File: src/rtl/bfly_sdf_pkg.sv
// Shared types and helpers for the radix-2 SDF butterfly stage.
//   sdf_state_t : FSM encoding (FILL, BFLY, FLUSH)
//   sext        : sign-extend the low w bits of a MAX_W-bit vector
//   rnd_half    : round-half-up divide by two, (v + 1) >>> 1
package bfly_sdf_pkg;

  typedef enum logic [1:0] {FILL, BFLY, FLUSH} sdf_state_t;

  localparam int MAX_W = 32;

  // Shift the w-bit field to the top, then arithmetic-shift it back down.
  function automatic logic signed [MAX_W-1:0] sext(input logic [MAX_W-1:0] x, input int w);
    logic [MAX_W-1:0] t;
    t = x << (MAX_W - w);
    return $signed(t) >>> (MAX_W - w);
  endfunction

  // Operand is already sign-extended to MAX_W, so the +1 cannot overflow
  // for any datapath width this block is used with.
  function automatic logic signed [MAX_W-1:0] rnd_half(input logic signed [MAX_W-1:0] v);
    return (v + 32'sd1) >>> 1;
  endfunction

endpackage

File: src/rtl/sdf_delay_mem.sv
// Delay line for the SDF butterfly: DEPTH entries of (re, im), DW bits each.
// One combinational read port and one synchronous write port sharing addr.
// Contents are intentionally not reset.
// Ports:
//   clk          clock
//   we           write enable
//   addr         shared read/write address
//   wr_re/wr_im  write data
//   rd_re/rd_im  combinational read data at addr
module sdf_delay_mem
  import bfly_sdf_pkg::*;
#(
  parameter int DEPTH = 8,
  parameter int DW    = 13
) (
  input  logic                     clk,
  input  logic                     we,
  input  logic [$clog2(DEPTH)-1:0] addr,
  input  logic [DW-1:0]            wr_re,
  input  logic [DW-1:0]            wr_im,
  output logic [DW-1:0]            rd_re,
  output logic [DW-1:0]            rd_im
);

  logic [DW-1:0] mem_re [DEPTH];
  logic [DW-1:0] mem_im [DEPTH];

  always_ff @(posedge clk) begin
    if (we) begin
      mem_re[addr] <= wr_re;
      mem_im[addr] <= wr_im;
    end
  end

  assign rd_re = mem_re[addr];
  assign rd_im = mem_im[addr];

endmodule

File: src/rtl/bfly_sdf.sv
// Radix-2 single-path delay-feedback butterfly stage.
// Streams sums and differences out of one registered port, tagging each with
// its pair index and sum/difference type for the downstream twiddle stage.
// Optional macro BFLY_SDF_ROUND_SCALE_EN: outputs are scaled by 1/2 with
// round-half-up; stored differences stay unscaled.
// Ports:
//   clk, rst              clock, synchronous active-high reset
//   din_valid/din_ready   input handshake (din_ready is combinational)
//   din_re/din_im         signed input sample, WIDTH bits
//   flush                 drain pending differences without new input
//   dout_valid            output strobe
//   dout_re/dout_im       signed output, WIDTH+1 bits
//   dout_is_diff          1 = difference, 0 = sum
//   dout_idx              pair index k (twiddle address)
//   block_done            pulse with difference k = NUM_PAIR-1
//
// state | meaning
// FILL  | store first half of a block; drain previous differences if pending
// BFLY  | emit sums, store differences in the delay line
// FLUSH | drain stored differences one per cycle, input stalled
module bfly_sdf
  import bfly_sdf_pkg::*;
#(
  parameter int WIDTH    = 12,
  parameter int NUM_PAIR = 8
) (
  input  logic                        clk,
  input  logic                        rst,
  input  logic                        din_valid,
  output logic                        din_ready,
  input  logic signed [WIDTH-1:0]     din_re,
  input  logic signed [WIDTH-1:0]     din_im,
  input  logic                        flush,
  output logic                        dout_valid,
  output logic signed [WIDTH:0]       dout_re,
  output logic signed [WIDTH:0]       dout_im,
  output logic                        dout_is_diff,
  output logic [$clog2(NUM_PAIR)-1:0] dout_idx,
  output logic                        block_done
);

  localparam int DW    = WIDTH + 1;
  localparam int CNT_W = $clog2(NUM_PAIR);

  sdf_state_t       state;
  logic [CNT_W-1:0] cnt;
  logic             pending;

  logic                 acc, flush_take, cnt_last;
  logic signed [DW-1:0] din_re_x, din_im_x;
  logic [DW-1:0]        rd_re_u, rd_im_u;
  logic signed [DW-1:0] rd_re, rd_im;
  logic signed [DW-1:0] wr_re, wr_im;
  logic signed [DW-1:0] res_re, res_im;
  logic signed [DW-1:0] out_re, out_im;

  assign flush_take = flush && (state == FILL) && (cnt == '0) && pending;
  assign din_ready  = (state != FLUSH) && !flush_take;
  assign acc        = din_valid && din_ready;
  assign cnt_last   = (cnt == CNT_W'(NUM_PAIR - 1));

  assign din_re_x = DW'(sext(MAX_W'(din_re), WIDTH));
  assign din_im_x = DW'(sext(MAX_W'(din_im), WIDTH));
  assign rd_re    = $signed(rd_re_u);
  assign rd_im    = $signed(rd_im_u);

  sdf_delay_mem #(
    .DEPTH (NUM_PAIR),
    .DW    (DW)
  ) u_mem (
    .clk   (clk),
    .we    (acc),
    .addr  (cnt),
    .wr_re (wr_re),
    .wr_im (wr_im),
    .rd_re (rd_re_u),
    .rd_im (rd_im_u)
  );

  // FILL stores the raw sample and emits the stored difference; BFLY emits
  // the sum and overwrites the entry with the difference.
  always_comb begin
    wr_re  = din_re_x;
    wr_im  = din_im_x;
    res_re = rd_re;
    res_im = rd_im;
    if (state == BFLY) begin
      wr_re  = rd_re - din_re_x;
      wr_im  = rd_im - din_im_x;
      res_re = rd_re + din_re_x;
      res_im = rd_im + din_im_x;
    end
  end

`ifdef BFLY_SDF_ROUND_SCALE_EN
  assign out_re = DW'(rnd_half(sext(MAX_W'(res_re), DW)));
  assign out_im = DW'(rnd_half(sext(MAX_W'(res_im), DW)));
`else
  assign out_re = res_re;
  assign out_im = res_im;
`endif

  always_ff @(posedge clk) begin
    if (rst) begin
      state        <= FILL;
      cnt          <= '0;
      pending      <= 1'b0;
      dout_valid   <= 1'b0;
      dout_re      <= '0;
      dout_im      <= '0;
      dout_is_diff <= 1'b0;
      dout_idx     <= '0;
      block_done   <= 1'b0;
    end else begin
      dout_valid   <= 1'b0;
      dout_re      <= '0;
      dout_im      <= '0;
      dout_is_diff <= 1'b0;
      dout_idx     <= '0;
      block_done   <= 1'b0;
      case (state)
        FILL: begin
          if (flush_take) begin
            state <= FLUSH;
            cnt   <= '0;
          end else if (acc) begin
            if (pending) begin
              dout_valid   <= 1'b1;
              dout_re      <= out_re;
              dout_im      <= out_im;
              dout_is_diff <= 1'b1;
              dout_idx     <= cnt;
              block_done   <= cnt_last;
            end
            if (cnt_last) begin
              state   <= BFLY;
              pending <= 1'b0;
              cnt     <= '0;
            end else begin
              cnt <= cnt + 1'b1;
            end
          end
        end
        BFLY: begin
          if (acc) begin
            dout_valid   <= 1'b1;
            dout_re      <= out_re;
            dout_im      <= out_im;
            dout_is_diff <= 1'b0;
            dout_idx     <= cnt;
            if (cnt_last) begin
              state   <= FILL;
              pending <= 1'b1;
              cnt     <= '0;
            end else begin
              cnt <= cnt + 1'b1;
            end
          end
        end
        FLUSH: begin
          dout_valid   <= 1'b1;
          dout_re      <= out_re;
          dout_im      <= out_im;
          dout_is_diff <= 1'b1;
          dout_idx     <= cnt;
          block_done   <= cnt_last;
          if (cnt_last) begin
            state   <= FILL;
            pending <= 1'b0;
            cnt     <= '0;
          end else begin
            cnt <= cnt + 1'b1;
          end
        end
        default: begin
          state <= FILL;
          cnt   <= '0;
        end
      endcase
    end
  end

endmodule
File: config.mk
export PLATFORM = ihp-sg13g2
export DESIGN_NAME = bfly_sdf
export DESIGN_NICKNAME = d
export VERILOG_FILES = /design/src/rtl/bfly_sdf_pkg.sv /design/src/rtl/sdf_delay_mem.sv /design/src/rtl/bfly_sdf.sv
export SDC_FILE = /design/constraint.sdc
export NUM_CORES = 1
export LEC_CHECK = 0
export ABC_AREA = 1
export BUFFER_PORTS_ARGS = -buffer_cell sg13g2_buf_2
export CAP_MARGIN = 20
export CORE_ASPECT_RATIO = 1.1
export CORE_MARGIN = 20
export CORE_UTILIZATION = 50
export CTS_BUF_LIST = sg13g2_buf_8 sg13g2_buf_16
export CTS_CLUSTER_DIAMETER = 200
export DETAILED_ROUTE_END_ITERATION = 7
export GPL_TIMING_DRIVEN = 0
export PLACE_DENSITY_LB_ADDON = 0.05
export SYNTH_ARGS = -nofsm -noshare
export SYNTH_HDL_FRONTEND = slang
export SYNTH_SLANG_ARGS = --single-unit
File: constraint.sdc
create_clock -name clk -period 2.1 [get_ports clk]
set_input_delay 0.315 -clock clk [delete_from_list [all_inputs] [get_ports clk]]
set_output_delay 0.315 -clock clk [all_outputs]
set_load 0.02 [all_outputs]
==> results.py, run 1 <==
metrics = {
    "cts": {
        "clk_latency_ns": 0.30,
        "clk_pin_slew_ns": 0.03,
        "cts_buffer_depth": 3,
        "tritoncts": "built",
        "ctsRootBufferMaster": "buf_8",
        "cts_buffers": 40,
        "postCtsHoldBufs": 0,
        "ctsHtreeMaxLevel": 3,
        "cts.sinks": 246,
    },
    "power": {
        "clkPwrFrac_pct": 27.1,
        "combPwrFrac_pct": 20.6,
        "power_frac_seq_pct": 52.3,
        "netSwitchingFraction_pct": 23.1,
        "p_per_area_mw_per_mm2": 402,
        "peakVddDrop_mv": 8.94,
        "p_switching_mw": 3.36,
        "leakagePower_nw": 1030,
        "total_power_mw": 14.6,
        "p_int_mw": 11.2,
    },
    "run_status": {
        "violations": "negative setup slack",
        "status": "finished with violations",
    },
    "sta": {
        "fin_crit_sh_pct": 126,
        "finalSetupViolations": 247,
        "drv_slew": 0,
        "relSlewSlack_pct": 76.5,
        "fmax_mhz": 379,
        "worst_pin_slew_ns": 0.590,
        "finClkSkew_ns": 0.00923,
        "drv_fanout": 0,
        "setup_slack_ns": -0.537,
        "min_period_ns": 2.64,
        "rsz0062_at_grt": "yes",
        "hold_violations": 0,
    },
    "synthesis": {
        "avgSynthCellArea_sq_um": 14.8,
        "ys_seq_elements": 246,
        "synthTopCellsByArea": "dfrbpq_1 51%, a21oi_1 10%, nor2_1 8.2%",
        "synth_largest_area_cell": "dfrbpq_1",
        "netlist_instances": 1604,
        "synth-main-ff-cell": "dfrbpq_1",
        "ys_seq_area_share_pct": 50.7,
        "yosysTopAreaCellShare_pct": 50.7,
        "ys_types": 33,
        "yosys-top-cells-count": "267 x nor2_1, 265 x a21oi_1, 246 x dfrbpq_1",
        "ys.warnings.count": 1,
        "synthMostInstantiatedCell": "nor2_1",
        "netlist_area_sq_mm": 0.0237,
    },
    "drt": {
        "ant_nets": 0,
        "dr.pass1.iters": 5,
        "metal4_length_um": 7300,
        "wire_per_inst_um": 31.0,
        "drt_wl_total_um": 71800,
        "drcViolationCount": 0,
        "first_iter_violations": 1050,
        "wl_metal2_um": 35400,
        "wl_metal3_um": 29100,
        "vias_per_cell": 6.10,
        "vias": 14100,
    },
    "placement": {
        "dpl-instance-area_sq_mm": 0.0267,
        "portBuffers": 59,
        "gp_congestion": 0.490,
        "hpwl_um": 45800,
    },
    "grt": {
        "grt_pass1_wl_um": 97400,
        "grt_pass1_vias": 13000,
        "grt_overflow": 0,
        "grt_max_degree": 9,
        "antenna_found_initial": 0,
        "grt_usage_pct": 12.9,
    },
    "worst_setup_path": {
        "cpPeakStageDelay_ns": 0.20,
        "worstPathRequired_ns": 2.28,
        "critical_path.top_delay_family": "simple AND/OR/NAND/NOR gates",
        "crit_path_frequent_cell": "nand2_2",
        "slowest_stage": "dfrbpq_2",
        "cp_max_fo": 8,
        "critPathBufInv": 9,
        "crit_type": "register to register",
        "r2r_end": "u_mem.mem_im[5][12]",
        "crit_cells": 28,
        "crit-reg2reg-launch": "cnt[0]",
        "endpoint_kind": "register",
        "worst_ep_arrival_time_ns": 2.82,
        "crit_path_start_kind": "register",
        "r2r_cells": 28,
        "critPathCapture": "u_mem.mem_im[5][12]",
        "worstSetupStartpoint": "cnt[0]",
        "regToRegSetupSlack_ns": -0.54,
    },
    "floorplan": {
        "die-width_um": 248,
        "die-area_sq_mm": 0.0666,
        "initial_core_util_pct": 51.4,
        "rows": 59,
        "die_h_um": 269,
        "core_sq_mm": 0.0462,
        "io_pins": 61,
        "tap_cells": 0,
    },
    "finish": {
        "drive_above_1_share_pct": 31.5,
        "fillCellCount": 1712,
        "n_antenna_cell": 0,
        "area_growth_pct": 52.5,
        "finalNetCount": 2342,
        "design_area_sq_mm": 0.0362,
    },
    "worst_hold_path": {
        "hold_path.class": "input port to register",
    },
    "job": {
        "cap_viol_max_count": 0,
    },
}
[repair_timing]
action,CTS,global route
resized for setup,499,296
endpoints found under the setup margin,247,247
setup buffers,259,113
gates cloned,0,0
pin swaps,82,96
[power groups by stage]
stage	registers [mW]	logic [mW]	clock network, mW
final	7.62	3.00	3.94
after global routing	7.66	3.25	4.10
after CTS	7.56	2.51	3.93
after detailed placement	7.60	1.85	0
after global placement	7.59	1.76	0
after floorplan	7.53	1.39	0
[worst reg2reg max path: cells and delay by family (launching register included)]
family / cells / stage delay, ns
AND/OR/NAND/NOR: 15 / 1.18
flip-flops: 1 / 0.20
AO/OA/AOI/OAI: 3 / 0.27
buffers and inverters: 9 / 0.72
XOR/XNOR: 1 / 0.15
[routing by layer]
layer | global-route usage [%] | vias up | share of wire, %
Metal5 | 0 | - | 0.12
Metal4 | 1.13 | 8 | 10
Metal3 | 19.3 | 883 | 40
Metal2 | 32.5 | 6587 | 49
Metal1 | - | 6641 | -
[cell families (layout without fill, tap and decap cells)]
family                 after synthesis  count (layout)  share of synthesized area [%]
AO/OA/AOI/OAI                      366             366                           14.4
XOR/XNOR                            25              25                           1.53
AND/OR/NAND/NOR                    730             730                           24.7
multiplexers                        18              18                           1.38
buffers and inverters              218             683                           7.20
flip-flops                         246             246                           50.7
other                                1             246                         0.0306
[state kept, by name, indices dropped and copies added, names as in the netlist]
name and flops:
dout_re 13, u_mem.mem_re 104, block_done 1, dout_is_diff 1, dout_idx 3, state 2, dout_valid 1, dout_im 13
pending 1, u_mem.mem_im 104, cnt 3
[worst min-delay path by stage]
stage	start	end	cells past startpoint
after detailed placement	u_mem.mem_re[5][12]	u_mem.mem_re[5][12]	2
after CTS	rst	dout_is_diff	2
after global routing	rst	dout_is_diff	2
after global placement	u_mem.mem_re[0][12]	u_mem.mem_re[0][12]	2
after floorplan	u_mem.mem_re[0][11]	u_mem.mem_re[0][11]	2
final	rst	dout_is_diff	2
[layout by cell type, fill, tap and decap left out, drive strengths merged]
cell type and instances:
a21oi 272, a221oi 4, a22oi 19, and2 8, and3 2, buf 559
dfrbpq 246, inv 124, mux2 18, nand2 269, nand2b 40, nand3 92
nand3b 4, nand4 5, nor2 273, nor2b 17, nor3 20, o21ai 71
tiehi 246, xnor2 16, xor2 9
[metrics by stage]
stage / instances / utilization (%) / worst slack (ns) / hold slack (ns) / setup TNS, ns
6_report: 2314 / 78.3 / -0.537 / 0.265 / -90.54
5_1_grt: 2314 / 78.3 / -0.751 / 0.252 / -127.88
3_3_place_gp: 1908 / 56.4 / -1.04 / 0.282 / -181.25
3_5_place_dp: 1989 / 57.6 / -2.10 / 0.285 / -420.51
4_1_cts: 2253 / 72.4 / -0.437 / 0.224 / -53.71
2_1_floorplan: 1849 / - / -0.0567 / 0.269 / -0.452
[cell type report]
| class | instances | area (sq um) | area share [%] |
|---|---|---|---|
| Clock inverter | 1 | 7.26 | 0.0200 |
| Tie cell | 246 | 1790 | 4.93 |
| Timing Repair Buffer | 432 | 6430 | 17.8 |
| Multi-Input combinational cell | 1139 | 11400 | 31.5 |
| Buffer | 86 | 2070 | 5.72 |
| Sequential cell | 246 | 12100 | 33.3 |
| Inverter | 123 | 775 | 2.14 |
| Clock buffer | 41 | 1660 | 4.59 |
Note: power is estimated with default switching activity, not from simulation.
==> inputs of run 2 (changes only) <==
BUFFER_PORTS_ARGS = default   (was -buffer_cell sg13g2_buf_2)
CORE_UTILIZATION = 55   (was 50)
DONT_BUFFER_PORTS = 1   (was default)
==> run 2 against run 1 <==
Net effect: register-to-register slack lost 0.08 ns; highest routed layer unchanged; flip-flop and latch count stayed put; die area down 7.7%; the flow still finishes with violations (negative setup slack); via count decreased by 6.7%; final area fell by 9.2%.
==> results.py, run 2 (synthesis results as in run 1) <==
metrics = {
    "job": {
        "cap_viol_max_count": 0,
    },
    "finish": {
        "final_util_pct": 78.6,
        "fillCellCount": 1575,
        "area_growth_pct": 38.5,
        "layout_commonest_cell": "nor2_1",
        "finalNetCount": 2186,
        "drive_above_1_share_pct": 21.8,
        "n_antenna_cell": 0,
        "multi_input_area_sq_mm": 0.0107,
        "final_cell_mix": "257 x nor2_1, 246 x tiehi, 243 x dfrbpq_1",
        "top_regs": "u_mem.mem_im (104), u_mem.mem_re (104)",
        "layout.area.seq_sq_mm": 0.0121,
    },
    "sta": {
        "fin_hold_ws_ns": 0.254,
        "fin_crit_sh_pct": 130,
        "finClkSkew_ns": 0.0139,
        "rsz0062_at_grt": "yes",
        "min_period_ns": 2.72,
        "setup_slack_ns": -0.621,
        "fmax_mhz": 367,
        "hold_violations": 0,
        "worst_pin_slew_ns": 0.545,
        "finalSetupViolations": 241,
        "drv_slew": 0,
        "relSlewSlack_pct": 78.3,
        "drv_fanout": 0,
    },
    "drt": {
        "ant_nets": 0,
        "dr.pass1.iters": 5,
        "drcViolationCount": 0,
        "vias_per_cell": 6.10,
        "vias": 13200,
        "wl_metal3_um": 27300,
        "wl_metal2_um": 30700,
        "metal4_length_um": 6500,
        "wire_per_inst_um": 29.9,
        "drt_wl_total_um": 64600,
        "first_iter_violations": 927,
    },
    "worst_setup_path": {
        "crit_path_start_kind": "register",
        "cpPeakStageDelay_ns": 0.20,
        "worstSetupStartpoint": "cnt[0]",
        "slowest_stage": "dfrbpq_2",
        "crit_type": "register to register",
        "endpoint_kind": "register",
        "crit-reg2reg-launch": "cnt[0]",
        "worstPathRequired_ns": 2.28,
        "cp_max_fo": 8,
        "crit_path_frequent_cell": "nand2_2",
        "worst_ep_arrival_time_ns": 2.90,
    },
    "power": {
        "netSwitchingFraction_pct": 22.2,
        "peakVddDrop_mv": 13.9,
        "clkPwrFrac_pct": 27.7,
        "leakagePower_nw": 886,
        "power_frac_seq_pct": 53.6,
        "combPwrFrac_pct": 18.7,
        "p_per_area_mw_per_mm2": 431,
        "p_switching_mw": 3.15,
        "p_int_mw": 11.0,
    },
    "cts": {
        "cts.sinks": 246,
        "ctsRootBufferMaster": "buf_8",
        "cts_buffer_depth": 3,
        "clk_latency_ns": 0.30,
        "clk_pin_slew_ns": 0.03,
        "ctsHtreeMaxLevel": 3,
        "postCtsHoldBufs": 0,
        "tritoncts": "built",
        "cts_buffers": 40,
    },
    "floorplan": {
        "tap_cells": 0,
        "die-width_um": 238,
        "core_sq_mm": 0.0419,
        "die_h_um": 258,
        "initial_core_util_pct": 56.7,
        "rows": 56,
        "die-area_sq_mm": 0.0614,
        "io_pins": 61,
    },
    "run_status": {
        "status": "finished with violations",
        "violations": "negative setup slack",
    },
    "grt": {
        "grt_pass1_vias": 12300,
        "grt_overflow": 0,
        "grt_usage_pct": 13.2,
        "grt_pass1_wl_um": 91600,
        "grt_max_degree": 9,
        "antenna_found_initial": 0,
    },
    "worst_hold_path": {
        "hold_path.class": "input port to register",
        "hold_path_startpoint": "rst",
    },
    "placement": {
        "hpwl_um": 44600,
        "gp_congestion": 0.520,
        "portBuffers": 0,
    },
}
## run 2: cell count changes in the layout (fill, tap and decap cells not counted), sizes merged
cell / previous run / this run
buf: 559 / 403
## run 2: worst paths after layout
kind	endpoint	slack [ns]	depth (start not counted)
hold reg to reg	u_mem.mem_re[1][11]	0.29	2
hold / removal	pending	0.25	2
setup / recovery	u_mem.mem_re[4][12]	-0.62	28
setup reg to reg	u_mem.mem_re[4][12]	-0.62	28
## run 2: worst max-delay path, delay by kind of cell (launching register included)
| kind | cells | cell delay, ns |
|---|---|---|
| xor gates and xnor gates | 1 | 0.13 |
| AOI/OAI and AO/OA | 3 | 0.31 |
| buffers and inverters | 7 | 0.58 |
| and+or+nand+nor | 17 | 1.37 |
| DFF | 1 | 0.20 |
## run 2: power groups by stage
stage	Clock [mW]	Combinational, mW	Sequential [mW]
after floorplan	0	1.39	7.53
after global placement	0	1.72	7.59
after detailed placement	0	1.81	7.61
after CTS	3.91	2.35	7.57
after global routing	4.09	2.89	7.64
final	3.92	2.65	7.60
## run 2: metal layers
metal | share of wire, % | GRT usage, % | vias up
Metal5 | 0.16 | 0 | -
Metal4 | 10 | 1.07 | 8
Metal3 | 42 | 19.9 | 750
Metal2 | 48 | 33.5 | 6086
Metal1 | - | - | 6322
## run 2: final cells by class
cell class                 instances  area share [%]
clock buffer                      41            5.06
buffer                            89            5.38
sequential                       246            36.7
multi-input combinational       1139            32.6
tie                              246            5.43
timing repair buffer             273            12.5
clock inverter                     1          0.0221
inverter                         123            2.34
## run 2: what timing repair did
| item | CTS | global route |
|---|---|---|
| hold endpoints to repair | 0 | 0 |
| pin swaps | 57 | 53 |
| resized for setup | 383 | 152 |
| setup buffers | 171 | 55 |
| endpoints found under the setup margin | 247 | 246 |
## run 2: stage by stage
| step | cells | setup WS [ns] | TNS [ns] | cell area (sq um) | total power, mW |
|---|---|---|---|---|---|
| 2_1_floorplan | 1849 | -0.0567 | -0.452 | 25500 | 8.93 |
| 4_1_cts | 2134 | -0.455 | -60.47 | 31700 | 13.8 |
| 5_1_grt | 2158 | -0.818 | -106.54 | 32900 | 14.6 |
| 6_report | 2158 | -0.621 | -76.45 | 32900 | 14.2 |
| 3_5_place_dp | 1930 | -2.16 | -431.23 | 26100 | 9.42 |
| 3_3_place_gp | 1849 | -1.10 | -196.14 | 25500 | 9.31 |
==> inputs of run 3 (changes only) <==
CTS_BUF_LIST = sg13g2_buf_8   (was sg13g2_buf_8 sg13g2_buf_16)
clock period = 2.9 ns   (was 2.1 ns; I/O delays follow)
==> run 3 against run 2 <==
Net effect: the flow now finishes without violations; clock skew decreased by 0.0031 ns; critical endpoint is now u_mem.mem_re[1][6]; core utilization shrank 11 points; register-to-register slack improved by 0.76 ns; flip-flop and latch count did not move; largest cell class unchanged; critical path type unchanged; wire length is 13% lower; largest power group unchanged.
==> results.py, run 3 (synthesis results as in run 1) <==
metrics = {
    "worst_setup_path": {
        "crit_type": "register to register",
        "r2r_end": "u_mem.mem_re[1][6]",
        "r2r_cells": 24,
        "cp_max_fo": 8,
        "crit-reg2reg-launch": "cnt[0]",
        "critical_path.top_delay_family": "buffers and inverters",
        "crit_path_frequent_cell": "buf_8",
        "crit_cells": 24,
        "critPathBufInv": 17,
        "worstPathRequired_ns": 3.04,
        "path_cells": "buf_8 -> inv_4 -> buf_8 -> buf_16 -> buf_16 -> buf_8 -> buf_8 -> buf_2 -> buf_4 -> buf_4 -> buf_8 -> nand3_1 -> nor2_2 -> nor2_2 -> nand2_1 -> buf_4 -> inv_2 -> nand3_1 -> inv_2 -> buf_4 -> buf_1 -> buf_2 -> nor2_1 -> a21oi_1",
        "cpPeakStageDelay_ns": 0.20,
        "worst_ep_arrival_time_ns": 2.90,
        "slowest_stage": "dfrbpq_2",
        "regToRegSetupSlack_ns": 0.14,
        "crit_path_start_kind": "register",
        "endpoint_kind": "register",
    },
    "sta": {
        "rsz0062_at_grt": "yes",
        "worst_pin_slew_ns": 0.534,
        "fmax_mhz": 362,
        "min_period_ns": 2.76,
        "fin_crit_sh_pct": 95.3,
        "drv_fanout": 0,
        "finalSetupViolations": 0,
        "drv_slew": 0,
        "relSlewSlack_pct": 78.7,
        "finClkSkew_ns": 0.0108,
        "hold_violations": 0,
    },
    "finish": {
        "n_antenna_cell": 0,
        "finalNetCount": 2054,
        "drive_above_1_share_pct": 11.9,
        "area_growth_pct": 18.5,
        "fillCellCount": 2087,
        "top_regs": "u_mem.mem_im (104), u_mem.mem_re (104)",
        "layout_commonest_cell": "a21oi_1",
        "final_cell_mix": "262 x a21oi_1, 258 x nor2_1, 246 x tiehi",
        "finalNonFillerCells": 2026,
    },
    "grt": {
        "grt_max_degree": 9,
        "antenna_found_initial": 0,
        "grt_overflow": 0,
        "grt_pass1_vias": 11600,
        "grt_pass1_wl_um": 83300,
        "grt_usage_pct": 11.9,
    },
    "floorplan": {
        "io_pins": 61,
        "core_sq_mm": 0.0419,
        "die-width_um": 238,
        "die-area_sq_mm": 0.0614,
        "rows": 56,
        "die_h_um": 258,
        "tap_cells": 0,
        "initial_core_util_pct": 56.7,
    },
    "cts": {
        "tritoncts": "built",
        "cts.sinks": 246,
        "cts_buffer_depth": 3,
        "ctsRootBufferMaster": "buf_8",
        "clk_latency_ns": 0.28,
        "postCtsHoldBufs": 0,
        "cts_buffers": 40,
        "ctsHtreeMaxLevel": 3,
        "clk_pin_slew_ns": 0.03,
    },
    "power": {
        "peakVddDrop_mv": 5.44,
        "leakagePower_nw": 1010,
        "p_per_area_mw_per_mm2": 315,
        "total_power_mw": 8.86,
    },
    "drt": {
        "ant_nets": 0,
        "wire_per_inst_um": 27.9,
        "first_iter_violations": 895,
        "drt_wl_total_um": 56400,
        "drcViolationCount": 0,
        "vias_per_cell": 5.95,
        "dr.pass1.iters": 5,
        "vias": 12100,
    },
    "worst_hold_path": {
        "hold_depth": 2,
        "hold_path.class": "register to register",
        "hold_path_startpoint": "u_mem.mem_re[0][12]",
        "hold_end": "u_mem.mem_re[0][12]",
    },
    "job": {
        "cap_viol_max_count": 0,
    },
    "placement": {
        "hpwl_um": 44400,
        "dp_cells": 1930,
        "gp_congestion": 0.522,
        "portBuffers": 0,
    },
    "run_status": {
        "status": "complete, no violations",
    },
}
## run 3: final cells by class
cell class | count | area [sq um] | share of cell area (%)
multi-input combinational | 1139 | 10100 | 35.9
timing repair buffer | 137 | 1420 | 5.04
clock buffer | 41 | 967 | 3.44
sequential | 246 | 12100 | 42.8
tie | 246 | 1790 | 6.34
buffer | 93 | 1090 | 3.86
inverter | 123 | 720 | 2.56
clock inverter | 1 | 7.26 | 0.0258
## run 3: power breakdown
group	internal, mW	switching, mW
logic	0.613	0.870
clock network	1.04	0.858
registers	5.29	0.188
## run 3: timing repair
action	4_1_cts	5_1_grt
setup buffers	24	35
setup endpoints to repair	247	199
pin swaps	10	32
gates resized for setup	76	68
cloned	0	0
## run 3: worst max-delay path by stage
stage / from / endpoint
floorplan: cnt[2] / u_mem.mem_im[3][12]
global placement: cnt[0] / u_mem.mem_re[5][7]
detailed placement: cnt[0] / u_mem.mem_re[5][6]
CTS: cnt[0] / u_mem.mem_re[5][6]
global route: cnt[2] / dout_im[12]
finish: cnt[0] / u_mem.mem_re[1][6]
## run 3: per-layer routing
layer   up-vias  wire length (um)  track usage [%]
Metal1     6031                 -                -
Metal2     5564             27500             29.4
Metal3      466             25200             18.9
Metal4        2              3720            0.785
Metal5        -                23                0
## run 3: worst min-delay path: stages (launching register included)
cell and delay, ns:
dfrbpq_1 0.18, nand2_1 0.04, nand2_1 0.04
## run 3: stage by stage
stage	hold slack [ns]	worst slack [ns]	cell area (sq um)	util, %	setup TNS (ns)
3_3_place_gp	0.280	-0.300	25500	61.0	-13.27
2_1_floorplan	0.269	0.709	25500	-	0
3_5_place_dp	0.284	-1.32	26100	62.4	-224.06
4_1_cts	0.295	-0.00265	27500	65.8	-0.00265
6_report	0.294	0.136	28100	67.2	0
5_1_grt	0.311	-0.0189	28100	67.2	-0.103
